<file path="src/rtl/sar_multi_ctrl.sv">
// Multi-channel successive-approximation ADC controller: scans enabled mux
// channels round-robin, runs one S&H acquisition plus WIDTH bit trials per channel.
module sar_multi_ctrl #(
    parameter int WIDTH      = 8,
    parameter int NCH        = 4,
    parameter int SETTLE     = 10000,
    parameter int SAMPLE_CYC = 16,
    localparam int CW        = (NCH > 1) ? $clog2(NCH) : 1
) (
    input  logic             clk,
    input  logic             reset,
    input  logic             go,
    input  logic [NCH-1:0]   chan_en,
    input  logic             cmp,
    output logic             sample,
    output logic [CW-1:0]    mux_sel,
    output logic [WIDTH-1:0] dac,
    output logic             busy,
    output logic             valid,
    output logic [WIDTH-1:0] result,
    output logic [CW-1:0]    result_ch
);

    localparam int MAXC = (SETTLE > SAMPLE_CYC) ? SETTLE : SAMPLE_CYC;
    localparam int CNTW = $clog2(MAXC + 1);

    typedef enum logic [1:0] {
        IDLE   = 2'd0,
        SAMPLE = 2'd1,
        CONV   = 2'd2,
        DONE   = 2'd3
    } state_t;

    state_t            state_r, state_s;
    logic [CNTW-1:0]   cnt_r, cnt_s;
    logic [WIDTH-1:0]  mask_r, mask_s;
    logic [WIDTH-1:0]  code_r, code_s;
    logic [CW-1:0]     mux_s;
    logic [CW-1:0]     last_ch_r;
    logic              have_last_r;
    logic [CW-1:0]     sel_s;

    // First enabled channel: from 0 inclusive, or strictly after last with wrap.
    function automatic logic [CW-1:0] next_chan(input logic [NCH-1:0] en,
                                                input logic [CW-1:0]  last,
                                                input logic           incl);
        logic [CW-1:0]  pick;
        logic [NCH-1:0] sh;
        logic           found;
        int             idx;
        pick  = {CW{1'b0}};
        found = 1'b0;
        for (int k = 0; k < NCH; k++) begin
            idx = incl ? k : ((int'(last) + 1 + k) % NCH);
            sh  = en >> idx;
            if (!found && sh[0]) begin
                pick  = CW'(idx);
                found = 1'b1;
            end else begin
                found = found;
            end
        end
        return pick;
    endfunction

    // Channel pick: in DONE the channel just converted is the reference point.
    always_comb begin
        if (state_r == DONE) begin
            sel_s = next_chan(chan_en, mux_sel, 1'b0);
        end else begin
            sel_s = next_chan(chan_en, last_ch_r, !have_last_r);
        end
    end

    // Next-state logic and datapath updates for the conversion sequence.
    always_comb begin
        state_s = state_r;
        cnt_s   = cnt_r;
        mask_s  = mask_r;
        code_s  = code_r;
        mux_s   = mux_sel;
        case (state_r)
            IDLE: begin
                if (go && (chan_en != {NCH{1'b0}})) begin
                    state_s = SAMPLE;
                    cnt_s   = {CNTW{1'b0}};
                    mux_s   = sel_s;
                end else begin
                    state_s = IDLE;
                end
            end
            SAMPLE: begin
                if (!go) begin
                    state_s = IDLE;
                    cnt_s   = {CNTW{1'b0}};
                end else if (cnt_r == CNTW'(SAMPLE_CYC - 1)) begin
                    state_s = CONV;
                    cnt_s   = {CNTW{1'b0}};
                    mask_s  = {1'b1, {(WIDTH-1){1'b0}}};
                    code_s  = {WIDTH{1'b0}};
                end else begin
                    cnt_s = cnt_r + CNTW'(1'b1);
                end
            end
            CONV: begin
                if (!go) begin
                    state_s = IDLE;
                    cnt_s   = {CNTW{1'b0}};
                    mask_s  = {WIDTH{1'b0}};
                    code_s  = {WIDTH{1'b0}};
                end else if (cnt_r == CNTW'(SETTLE - 1)) begin
                    // cmp only matters on the final settle cycle of a trial
                    code_s = cmp ? (code_r | mask_r) : code_r;
                    mask_s = mask_r >> 1;
                    cnt_s  = {CNTW{1'b0}};
                    if (mask_r[0]) begin
                        state_s = DONE;
                    end else begin
                        state_s = CONV;
                    end
                end else begin
                    cnt_s = cnt_r + CNTW'(1'b1);
                end
            end
            DONE: begin
                cnt_s = {CNTW{1'b0}};
                if (go && (chan_en != {NCH{1'b0}})) begin
                    state_s = SAMPLE;
                    mux_s   = sel_s;
                end else begin
                    state_s = IDLE;
                end
            end
            default: begin
                state_s = IDLE;
                cnt_s   = {CNTW{1'b0}};
                mask_s  = {WIDTH{1'b0}};
                code_s  = {WIDTH{1'b0}};
            end
        endcase
    end

    // State, datapath and registered outputs aligned with the state they describe.
    always_ff @(posedge clk) begin
        if (reset) begin
            state_r     <= IDLE;
            cnt_r       <= {CNTW{1'b0}};
            mask_r      <= {WIDTH{1'b0}};
            code_r      <= {WIDTH{1'b0}};
            mux_sel     <= {CW{1'b0}};
            last_ch_r   <= {CW{1'b0}};
            have_last_r <= 1'b0;
            sample      <= 1'b0;
            busy        <= 1'b0;
            valid       <= 1'b0;
            dac         <= {WIDTH{1'b0}};
            result      <= {WIDTH{1'b0}};
            result_ch   <= {CW{1'b0}};
        end else begin
            state_r <= state_s;
            cnt_r   <= cnt_s;
            mask_r  <= mask_s;
            code_r  <= code_s;
            mux_sel <= mux_s;
            sample  <= (state_s == SAMPLE);
            busy    <= (state_s != IDLE);
            valid   <= (state_s == DONE);
            dac     <= (state_s == CONV) ? (code_s | mask_s) : {WIDTH{1'b0}};
            if ((state_r == CONV) && (state_s == DONE)) begin
                result    <= code_s;
                result_ch <= mux_sel;
            end else begin
                result    <= result;
                result_ch <= result_ch;
            end
            if (state_r == DONE) begin
                last_ch_r   <= mux_sel;
                have_last_r <= 1'b1;
            end else begin
                last_ch_r   <= last_ch_r;
                have_last_r <= have_last_r;
            end
        end
    end

endmodule

</file>
<file path="config.mk">
export PLATFORM = ihp-sg13g2
export DESIGN_NAME = sar_multi_ctrl
export DESIGN_NICKNAME = d
export VERILOG_FILES = /design/src/rtl/sar_multi_ctrl.sv
export SDC_FILE = /design/constraint.sdc
export NUM_CORES = 1
export LEC_CHECK = 0
export ABC_AREA = 1
export BUFFER_PORTS_ARGS = -buffer_cell sg13g2_buf_1
export CORE_MARGIN = 25
export CORE_UTILIZATION = 60
export DETAILED_ROUTE_END_ITERATION = 16
export PLACE_DENSITY_LB_ADDON = 0.12
export SLEW_MARGIN = 40
export SYNTH_ARGS = -nofsm -noshare
export SYNTH_HDL_FRONTEND = slang
export SYNTH_SLANG_ARGS = --single-unit
</file>
<file path="constraint.sdc">
create_clock -name clk -period 2.1 [get_ports clk]
set_clock_uncertainty 0.1 [all_clocks]
set_input_delay 0.105 -clock clk [delete_from_list [all_inputs] [get_ports clk]]
set_output_delay 0.105 -clock clk [all_outputs]
set_load 0.02 [all_outputs]
</file>
==> results of run 1 <==
timing repair:
item / CTS / global route
setup buffers: 0 / 0
hold buffers: 2 / 0
endpoints found under the hold margin: 8 / 0
setup endpoints to repair: 0 / 0
registers in the layout (all words and copies together) (netlist names):
| signal | flops |
|---|---|
| busy | 1 |
| cnt_r | 14 |
| code_r | 8 |
| dac | 8 |
| have_last_r | 1 |
| last_ch_r | 2 |
| mask_r | 8 |
| mux_sel | 2 |
| result | 8 |
| result_ch | 2 |
| sample | 1 |
| state_r | 2 |
| valid | 1 |
area by class of cell:
type	instances	area share (%)
flip-flops and latches	58	42.4
multi-input cells	292	36.1
tie cells	58	6.28
clock buffers	17	5.85
repair buffers	44	5.04
inverters	46	3.82
clock inverters	6	0.487
cell families (layout without fill, tap and decap cells):
kind of cell	count (synthesis)	in the layout	synth area share, %
xor gates and xnor gates	3	3	0.775
DFF	58	58	50.6
AOI/OAI and AO/OA	45	45	7.62
other	1	58	0.129
buffers and inverters	53	113	6.17
and+or+nand+nor	244	244	34.7
critical path: stages (launching register included):
cell and delay (ns):
dfrbpq_1 0.22, nand2_2 0.08, nor2_2 0.08, nand2_2 0.07
nor2_2 0.09, nand3_1 0.13, nor3_2 0.29, buf_1 0.25
o21ai_1 0.11, a21oi_2 0.06
per-stage QoR:
stage / area [sq um] / total power, mW / hold WS [ns] / utilization [%] / setup WS (ns)
2_1_floorplan: 6030 / 1.60 / 0.119 / - / 0.797
6_report: 6700 / 2.52 / 0.116 / 73.9 / 0.507
3_5_place_dp: 6250 / 1.63 / 0.195 / 68.8 / 0.518
4_1_cts: 6700 / 2.53 / 0.0903 / 73.9 / 0.505
5_1_grt: 6700 / 2.60 / 0.128 / 73.9 / 0.373
3_3_place_gp: 6250 / 1.62 / 0.191 / 68.8 / 0.589
layout by cell type (no fill, tap or decap), types with 2 or more instances in the layout:
| cell type | instances |
|---|---|
| buf_1 | 42 |
| nor2_2 | 2 |
| inv_1 | 49 |
| inv_2 | 3 |
| nor2b_1 | 4 |
| nand3b_1 | 2 |
| nand3_1 | 12 |
| tiehi | 58 |
| a21oi_1 | 23 |
| nor2_1 | 71 |
| xnor2_1 | 2 |
| nor4_1 | 3 |
| and2_1 | 9 |
| nand2_1 | 97 |
| buf_8 | 16 |
| a21o_1 | 2 |
| dfrbpq_1 | 58 |
| dlygate4sd3_1 | 2 |
| nand2b_1 | 11 |
| nor3_1 | 23 |
| nand2_2 | 7 |
| o21ai_1 | 17 |
power by group:
part	switching, mW	internal [mW]	total (mW)
Combinational	0.0784	0.0317	0.110
Clock	0.317	0.581	0.898
Sequential	0.00495	1.50	1.51
layer usage:
metal	up-vias	wire length, microns	track usage, %
Metal5	-	1	0
Metal4	2	331	0.0852
Metal3	63	4190	10.2
Metal2	1180	5300	17.6
Metal1	1491	-	-
how the worst max path moves through the flow:
| stage | end | cells after the start |
|---|---|---|
| finish | result_ch[0]$_SDFFE_PP0P_ | 9 |
| global placement | result[0]$_SDFFE_PP0P_ | 10 |
| global route | result[7]$_SDFFE_PP0P_ | 9 |
| CTS | result[0]$_SDFFE_PP0P_ | 9 |
| floorplan | result_ch[0]$_SDFFE_PP0P_ | 10 |
| detailed placement | result[0]$_SDFFE_PP0P_ | 9 |
==> reports/qor.txt, run 1 <==
WS Path Type -> flip-flop to flip-flop
num ports -> 31
die footprint -> 21,500 sq um
Max Cap Viol -> 0
max-slew violations -> 0
Num CTS Buffers -> 17
LEAKAGE -> 175 nW
Worst IR Drop VDD -> 3.14 mV
Netlist cell types -> 30
initial core utilization -> 61.9%
remaining global-route overflow -> 0
Final Cycle Share -> 75.9%
hold depth -> 5
Reg area -> 2840 sq um
final WL -> 9830 microns
clk sinks -> 58
worst path required time -> 2.21 ns
top post-synthesis cells by count -> nand2_1, nor2_1, dfrbpq_1, inv_1
nets -> 525
failing checks -> max-fanout violations
clock tree buffer depth -> 2
Die Width -> 147 microns
relative slew slack -> 87.5%
Post-Layout Cell Count -> 521
area grow syn2layout -> 19.3%
GRT Util Overall -> 6.75%
max-fanout violation count -> 1
CTS tree -> built
Synth Flop Type -> dfrbpq_1
Finish-stage setup viols -> 0
worst-path fanout max -> 8
vias in the first global route -> 2,788
Slew @ Worst Pin -> 0.314 ns
hpwl dp -> 7660 microns
Yosys top cell by area -> dfrbpq_1
drt drc -> 0
I/O Buffers -> 30
Critical Path End Type -> flip-flop
Syn Area/Cell -> 13.9 sq um
worst min-delay path class -> primary input to flip-flop
Setup Total Neg Slack -> 0 ns
ratio of cells with drive above 1 in the final layout -> 5.95%
sequential fraction of the synthesis area -> 50.6%
hold path startpoint -> go
Antenna Cells -> 0
RSZ-0062 raised after global routing -> no
antenna violations before repair -> 0
Post-Syn Instances -> 404
fmax -> 0.628 GHz
Filler Cell Count -> 457
final worst path period need -> 1.59 ns
flop-to-flop setup slack -> 0.51 ns
DRT antenna net count -> 0
first-pass GRT wire length -> 16,400 microns
area of the multi-input gates -> 2420 sq um
Synth top area share -> 50.6%
outcome -> finished with violations
P per Cell Area -> 376 nW/um^2
DRT Pass-1 Iters -> 4
Ys Warns -> 1
Reg2Reg Depth -> 9
RR Endpoint -> result_ch[0]$_SDFFE_PP0P_
count leader, synth -> nand2_1
core area -> 9070 sq um
largest net degree at the start of global routing -> 17
final hold vios -> 0
FF+latch count, synth -> 58
global placement routability congestion -> 0.497
Worst Path Arrival -> 1.70 ns
Inst Count DP -> 496
reg2reg start -> cnt_r[0]$_SDFFE_PP0P_
wire length per cell -> 18.9 microns
tap cell count -> 0
via count of the routed design -> 2,736
Hold EP -> cnt_r[0]$_SDFFE_PP0P_
1st-iter DRT viols -> 201
Mapped Area -> 5620 sq um
cts repair resizes -> 0
crit path launch type -> flip-flop
Die H -> 147 microns
crit path from -> cnt_r[0]$_SDFFE_PP0P_
dominant cells by area after synthesis -> dfrbpq_1, nand2_1, nor2_1
H-tree depth -> 4
CTS root buf -> buf_4
DR vias/cell -> 5.25
Rows -> 25
clock-pin slew on the worst setup and hold paths -> 0.03 ns
worst skew pair latency -> 0.33 ns
(Power assumes the default switching activity.)
==> run 2: changes to the inputs <==
--- a/config.mk
+++ b/config.mk
@@ -5,10 +5,10 @@
 export SDC_FILE = /design/constraint.sdc
 export NUM_CORES = 1
 export LEC_CHECK = 0
-export ABC_AREA = 1
+export ABC_AREA = 0
 export BUFFER_PORTS_ARGS = -buffer_cell sg13g2_buf_1
 export CORE_MARGIN = 25
-export CORE_UTILIZATION = 60
+export CORE_UTILIZATION = 53
 export DETAILED_ROUTE_END_ITERATION = 16
 export PLACE_DENSITY_LB_ADDON = 0.12
 export SLEW_MARGIN = 40
==> constraint.sdc (replaced) <==
create_clock -name clk -period 1.43 [get_ports clk]
set_clock_uncertainty 0.1 [all_clocks]
set_input_delay 0.0715 -clock clk [delete_from_list [all_inputs] [get_ports clk]]
set_output_delay 0.0715 -clock clk [all_outputs]
set_load 0.02 [all_outputs]
==> reports/qor.txt, run 2 <==
outcome -> finished with violations
failing checks -> max-fanout violations
I/O Buffers -> 30
max-slew violations -> 0
critical-path cell list -> nor4_2, buf_2, nand4_1, nor2_2, o21ai_1, buf_2, a22oi_1, buf_1, nor2_1
clk sinks -> 58
global placement routability congestion -> 0.489
crit path launch type -> flip-flop
Biggest register -> cnt_r
Post-Syn Instances -> 315
ratio of cells with drive above 1 in the final layout -> 9.61%
Mapped Area -> 5250 sq um
fmax -> 0.714 GHz
Finish-stage setup viols -> 0
Antenna Cells -> 0
CTS root buf -> buf_4
Metal4 Use GR -> 0%
top post-synthesis cells by count -> dfrbpq_1, nor2_1, a21oi_1, nand2_1, o21ai_1
wire length per cell -> 21.6 microns
remaining global-route overflow -> 0
Die H -> 150 microns
tap cell count -> 0
most frequent cells in the layout -> buf_1, tiehi, dfrbpq_1
count leader, synth -> dfrbpq_1
P per Cell Area -> 553 nW/um^2
H-tree depth -> 4
clock-pin slew on the worst setup and hold paths -> 0.03 ns
hpwl dp -> 7460 microns
final worst path period need -> 1.40 ns
Slew @ Worst Pin -> 0.273 ns
largest net degree at the start of global routing -> 17
first-pass GRT wire length -> 15,700 microns
Yosys top cell by area -> dfrbpq_1
Ys Warns -> 1
area grow syn2layout -> 26.3%
final WL -> 9900 microns
Synth top area share -> 54.1%
Metal2 GRT Util -> 16.8%
Rows -> 25
DRT Pass-1 Iters -> 4
CP bufs+invs -> 3
num ports -> 31
Critical Path End Type -> flip-flop
drt drc -> 0
Largest register FFs -> 14
Num CTS Buffers -> 17
dpl ws -> -0.00349 ns
CTS tree -> built
DR vias/cell -> 5.73
delay-heaviest family, CP -> simple AND/OR/NAND/NOR gates
Core Util, Final -> 71.0%
Filler Cell Count -> 457
Worst path max stage delay -> 0.18 ns
DRT antenna net count -> 0
dominant cells by area after synthesis -> dfrbpq_1, nor2_1, a21oi_1
core area -> 9340 sq um
gr busiest metal -> Metal2
nets -> 462
Worst Path Arrival -> 1.51 ns
final hold vios -> 0
Synth Flop Type -> dfrbpq_1
most used cell, CP -> buf_2
Die Width -> 150 microns
worst skew pair latency -> 0.33 ns
via count of the routed design -> 2,624
commonest non-fill, non-tap cell in the layout -> buf_1
sequential fraction of the synthesis area -> 54.1%
relative slew slack -> 89.1%
1st-iter DRT viols -> 232
worst-path fanout max -> 7
FF+latch count, synth -> 58
Final Cycle Share -> 97.9%
vias in the first global route -> 2,625
Metal3 Track Usage GR -> 9.56%
LEAKAGE -> 199 nW
Tot Pwr -> 3.67 mW
GRT Util Overall -> 6.39%
worst path required time -> 1.54 ns
Syn Area/Cell -> 16.7 sq um
initial core utilization -> 56.2%
max-fanout violation count -> 1
Max Cap Viol -> 0
Netlist cell types -> 34
Worst IR Drop VDD -> 4.90 mV
Slowest-stage cell, CP -> dfrbpq_2
clock tree buffer depth -> 2
die footprint -> 22,400 sq um
RSZ-0062 raised after global routing -> yes
setup ws final -> 0.0301 ns
antenna violations before repair -> 0
WS Path Type -> flip-flop to flip-flop
worst min-delay path class -> primary input to flip-flop
-- run 2: changes by cell type in the layout (fill, tap and decap cells not counted), moves of 20 or more --
cell / previous run / this run
nand2_1: 97 / 27
inv_1: 49 / 17
buf_1: 42 / 67
nor2_1: 71 / 43
a22oi_1: 1 / 22
nor3_1: 23 / 3
-- run 2: repair_timing --
item                                    in CTS  in global routing
hold buffers                                 1                  0
resized for setup                            4                  9
pin swaps                                    2                 22
setup buffers                                2                  6
hold endpoints to repair                     3                  0
endpoints found under the setup margin       9                 30
-- run 2: final timing paths --
kind / startpoint / to / slack, ns / cells past startpoint
worst max-delay path: cnt_r[5]$_SDFFE_PP0P_ / mask_r[0]$_SDFF_PP0_ / 0.03 / 9
worst min-delay path: go / cnt_r[0]$_SDFFE_PP0P_ / 0.06 / 5
worst max register to register: cnt_r[5]$_SDFFE_PP0P_ / mask_r[0]$_SDFF_PP0_ / 0.03 / 9
worst min register to register: result_ch[0]$_SDFFE_PP0P_ / result_ch[0]$_SDFFE_PP0P_ / 0.20 / 2
-- run 2: cell type report --
type | count | area (sq um) | share of cell area, %
Inverter | 11 | 59.9 | 0.902
Multi-Input combinational cell | 232 | 2260 | 34.0
Clock buffer | 17 | 392 | 5.91
Clock inverter | 6 | 32.7 | 0.492
Sequential cell | 58 | 2850 | 42.9
Tie cell | 58 | 421 | 6.34
Timing Repair Buffer | 76 | 624 | 9.41
-- run 2: logic make-up (layout without fill, tap and decap cells) --
family | Yosys count | after routing | share of synthesized area [%]
buffers and inverters | 24 | 110 | 3.39
AND/OR/NAND/NOR | 132 | 132 | 22.0
multiplexers | 1 | 1 | 0.726
AO/OA/AOI/OAI | 88 | 88 | 16.6
flip-flops | 58 | 58 | 54.1
other | 1 | 58 | 0.138
XOR/XNOR | 11 | 11 | 3.04
-- run 2: metrics by stage --
stage / TNS [ns] / hold slack [ns] / cells / area (sq um)
3_5_place_dp: -0.00349 / 0.195 / 426 / 6080
4_1_cts: 0 / 0.0139 / 452 / 6560
2_1_floorplan: 0 / 0.0341 / 372 / 5670
5_1_grt: -1.22 / 0.0655 / 458 / 6640
6_report: 0 / 0.0637 / 458 / 6640
3_3_place_gp: 0 / 0.187 / 426 / 6080
-- run 2: where the power goes --
part	total, mW	switching, mW	internal (mW)
clock network	1.33	0.476	0.853
logic	0.129	0.0903	0.0384
registers	2.21	0.00529	2.21
total	3.67	0.572	3.10
-- run 2: worst register-to-register path: cells and delay by family, from the launching register on --
family	cells	stage delay (ns)
and+or+nand+nor	4	0.44
buffers and inverters	3	0.36
AOI/OAI and AO/OA	2	0.21
DFF	1	0.18
-- run 2: metal layers --
metal / part of all wire (%) / vias to the layer above / wire [microns]
Metal5: 0 / - / 0
Metal4: 3.5 / 0 / 345
Metal3: 42 / 82 / 4110
Metal2: 55 / 1150 / 5440
Metal1: - / 1392 / -
==> run 3: changes to the inputs <==
--- a/config.mk
+++ b/config.mk
@@ -7,8 +7,10 @@
 export LEC_CHECK = 0
 export ABC_AREA = 0
 export BUFFER_PORTS_ARGS = -buffer_cell sg13g2_buf_1
+export CELL_PAD_IN_SITES_DETAIL_PLACEMENT = 1
+export CELL_PAD_IN_SITES_GLOBAL_PLACEMENT = 2
 export CORE_MARGIN = 25
-export CORE_UTILIZATION = 53
+export CORE_UTILIZATION = 36
 export DETAILED_ROUTE_END_ITERATION = 16
 export PLACE_DENSITY_LB_ADDON = 0.12
 export SLEW_MARGIN = 40
==> reports/qor.txt, run 3 (synthesized netlist as in run 2, its figures left out) <==
Hold EP -> code_r[4]$_SDFF_PP0_
final WL -> 11,300 microns
relative slew slack -> 88.6%
final hold vios -> 0
Worst IR Drop VDD -> 5.27 mV
ratio of cells with drive above 1 in the final layout -> 10.1%
area grow syn2layout -> 27.9%
clock tree buffer depth -> 2
reg2reg start -> cnt_r[4]$_SDFFE_PP0P_
RSZ-0062 raised after global routing -> yes
WL Metal3 -> 4720 microns
drt drc -> 0
worst-path fanout max -> 8
global placement routability congestion -> 0.488
remaining global-route overflow -> 0
Finish-stage setup viols -> 0
antenna violations before repair -> 0
crit path launch type -> flip-flop
Max Cap Viol -> 0
tap cell count -> 0
Slew @ Worst Pin -> 0.285 ns
hold path startpoint -> cmp
CTS root buf -> buf_4
hold depth -> 4
Reg area -> 2840 sq um
core area -> 14,100 sq um
wire length per cell -> 24.2 microns
area of the multi-input gates -> 2260 sq um
worst min-delay path class -> primary input to flip-flop
CTS tree -> built
Setup Total Neg Slack -> 0 ns
final worst path period need -> 1.41 ns
Critical Path End Type -> flip-flop
failing checks -> max-fanout violations
H-tree depth -> 4
initial core utilization -> 37.4%
clock-pin slew on the worst setup and hold paths -> 0.03 ns
via count of the routed design -> 2,553
Largest register FFs -> 14
Final Cycle Share -> 98.8%
worst path required time -> 1.54 ns
P per Cell Area -> 548 nW/um^2
fmax -> 0.708 GHz
Reg2Reg Depth -> 7
DR vias/cell -> 5.49
vias in the first global route -> 2,840
Core Util, Final -> 47.8%
flop-to-flop setup slack -> 0.02 ns
Num CTS Buffers -> 17
outcome -> finished with violations
1st-iter DRT viols -> 101
num ports -> 31
Metal4 wire len -> 51 microns
RR Endpoint -> result[3]$_SDFFE_PP0P_
Rows -> 31
WS Path Type -> flip-flop to flip-flop
Worst Path Arrival -> 1.52 ns
I/O Buffers -> 30
most frequent cells in the layout -> buf_1, tiehi, dfrbpq_1
LEAKAGE -> 443 nW
Antenna Cells -> 0
GRT Util Overall -> 5.52%
worst skew pair latency -> 0.33 ns
Biggest register -> cnt_r
hpwl dp -> 8690 microns
die footprint -> 29,200 sq um
DRT antenna net count -> 0
Die H -> 171 microns
first-pass GRT wire length -> 17,900 microns
WL Metal2 -> 6480 microns
commonest non-fill, non-tap cell in the layout -> buf_1
Filler Cell Count -> 1,004
max-fanout violation count -> 1
clk sinks -> 58
nets -> 469
largest net degree at the start of global routing -> 17
max-slew violations -> 0
DRT Pass-1 Iters -> 4
Fin Hold WS -> 0.0719 ns
Die Width -> 171 microns
[run 3: changes by cell type in the layout (fill, tap and decap cells not counted), sizes merged]
cell	before	now
buf	92	99
[run 3: where the power goes]
part / internal [mW] / switching [mW]
sequential: 2.21 / 0.00510
combinational: 0.0389 / 0.0935
clock: 0.853 / 0.482
total: 3.10 / 0.581
[run 3: metrics by stage]
stage                     worst slack (ns)  cell area [sq um]  total power, mW  instances
after floorplan                    0.00960               5670             2.32        372
after global placement              0.0293               6160             2.36        435
after detailed placement          -0.00450               6160             2.36        435
after CTS                          0.00251               6600             3.72        459
after global routing               -0.0662               6720             3.81        465
final                               0.0166               6720             3.68        465
[run 3: final cells by class]
class | count | area share (%)
clock buffers | 17 | 5.83
clock inverters | 6 | 0.486
inverters | 11 | 0.891
multi-input cells | 232 | 33.7
flip-flops and latches | 58 | 42.3
tie cells | 58 | 6.26
repair buffers | 83 | 10.5
[run 3: routing by layer]
| layer | up-vias | global-route usage (%) | part of all wire [%] |
|---|---|---|---|
| Metal2 | 1136 | 14.3 | 58 |
| Metal4 | 0 | 0 | 0.45 |
| Metal5 | - | 0 | 0 |
| Metal1 | 1405 | - | - |
| Metal3 | 12 | 8.44 | 42 |
[run 3: worst max-delay path by stage]
stage,start,endpoint,cells past startpoint
3_3_place_gp,cnt_r[4]$_SDFFE_PP0P_,dac[5]$_SDFF_PP0_,6
5_1_grt,cnt_r[4]$_SDFFE_PP0P_,dac[2]$_SDFF_PP0_,7
6_report,cnt_r[4]$_SDFFE_PP0P_,result[3]$_SDFFE_PP0P_,7
3_5_place_dp,cnt_r[4]$_SDFFE_PP0P_,dac[2]$_SDFF_PP0_,6
2_1_floorplan,cnt_r[1]$_SDFFE_PP0P_,result_ch[1]$_SDFFE_PP0P_,7
4_1_cts,cnt_r[4]$_SDFFE_PP0P_,result[0]$_SDFFE_PP0P_,7
[run 3: critical path: stages (launching register included)]
cell and delay (ns):
dfrbpq_2 0.19, nor4_2 0.23, buf_1 0.13, nand4_1 0.12
nor2_2 0.09, and2_2 0.19, a22oi_1 0.14, a21oi_1 0.10
[run 3: what timing repair did]
action	CTS	global route
hold buffers	1	0
endpoints found under the hold margin	5	0
pin swaps	1	25
setup buffers	0	6
resized for setup	0	13
setup endpoints to repair	1	37
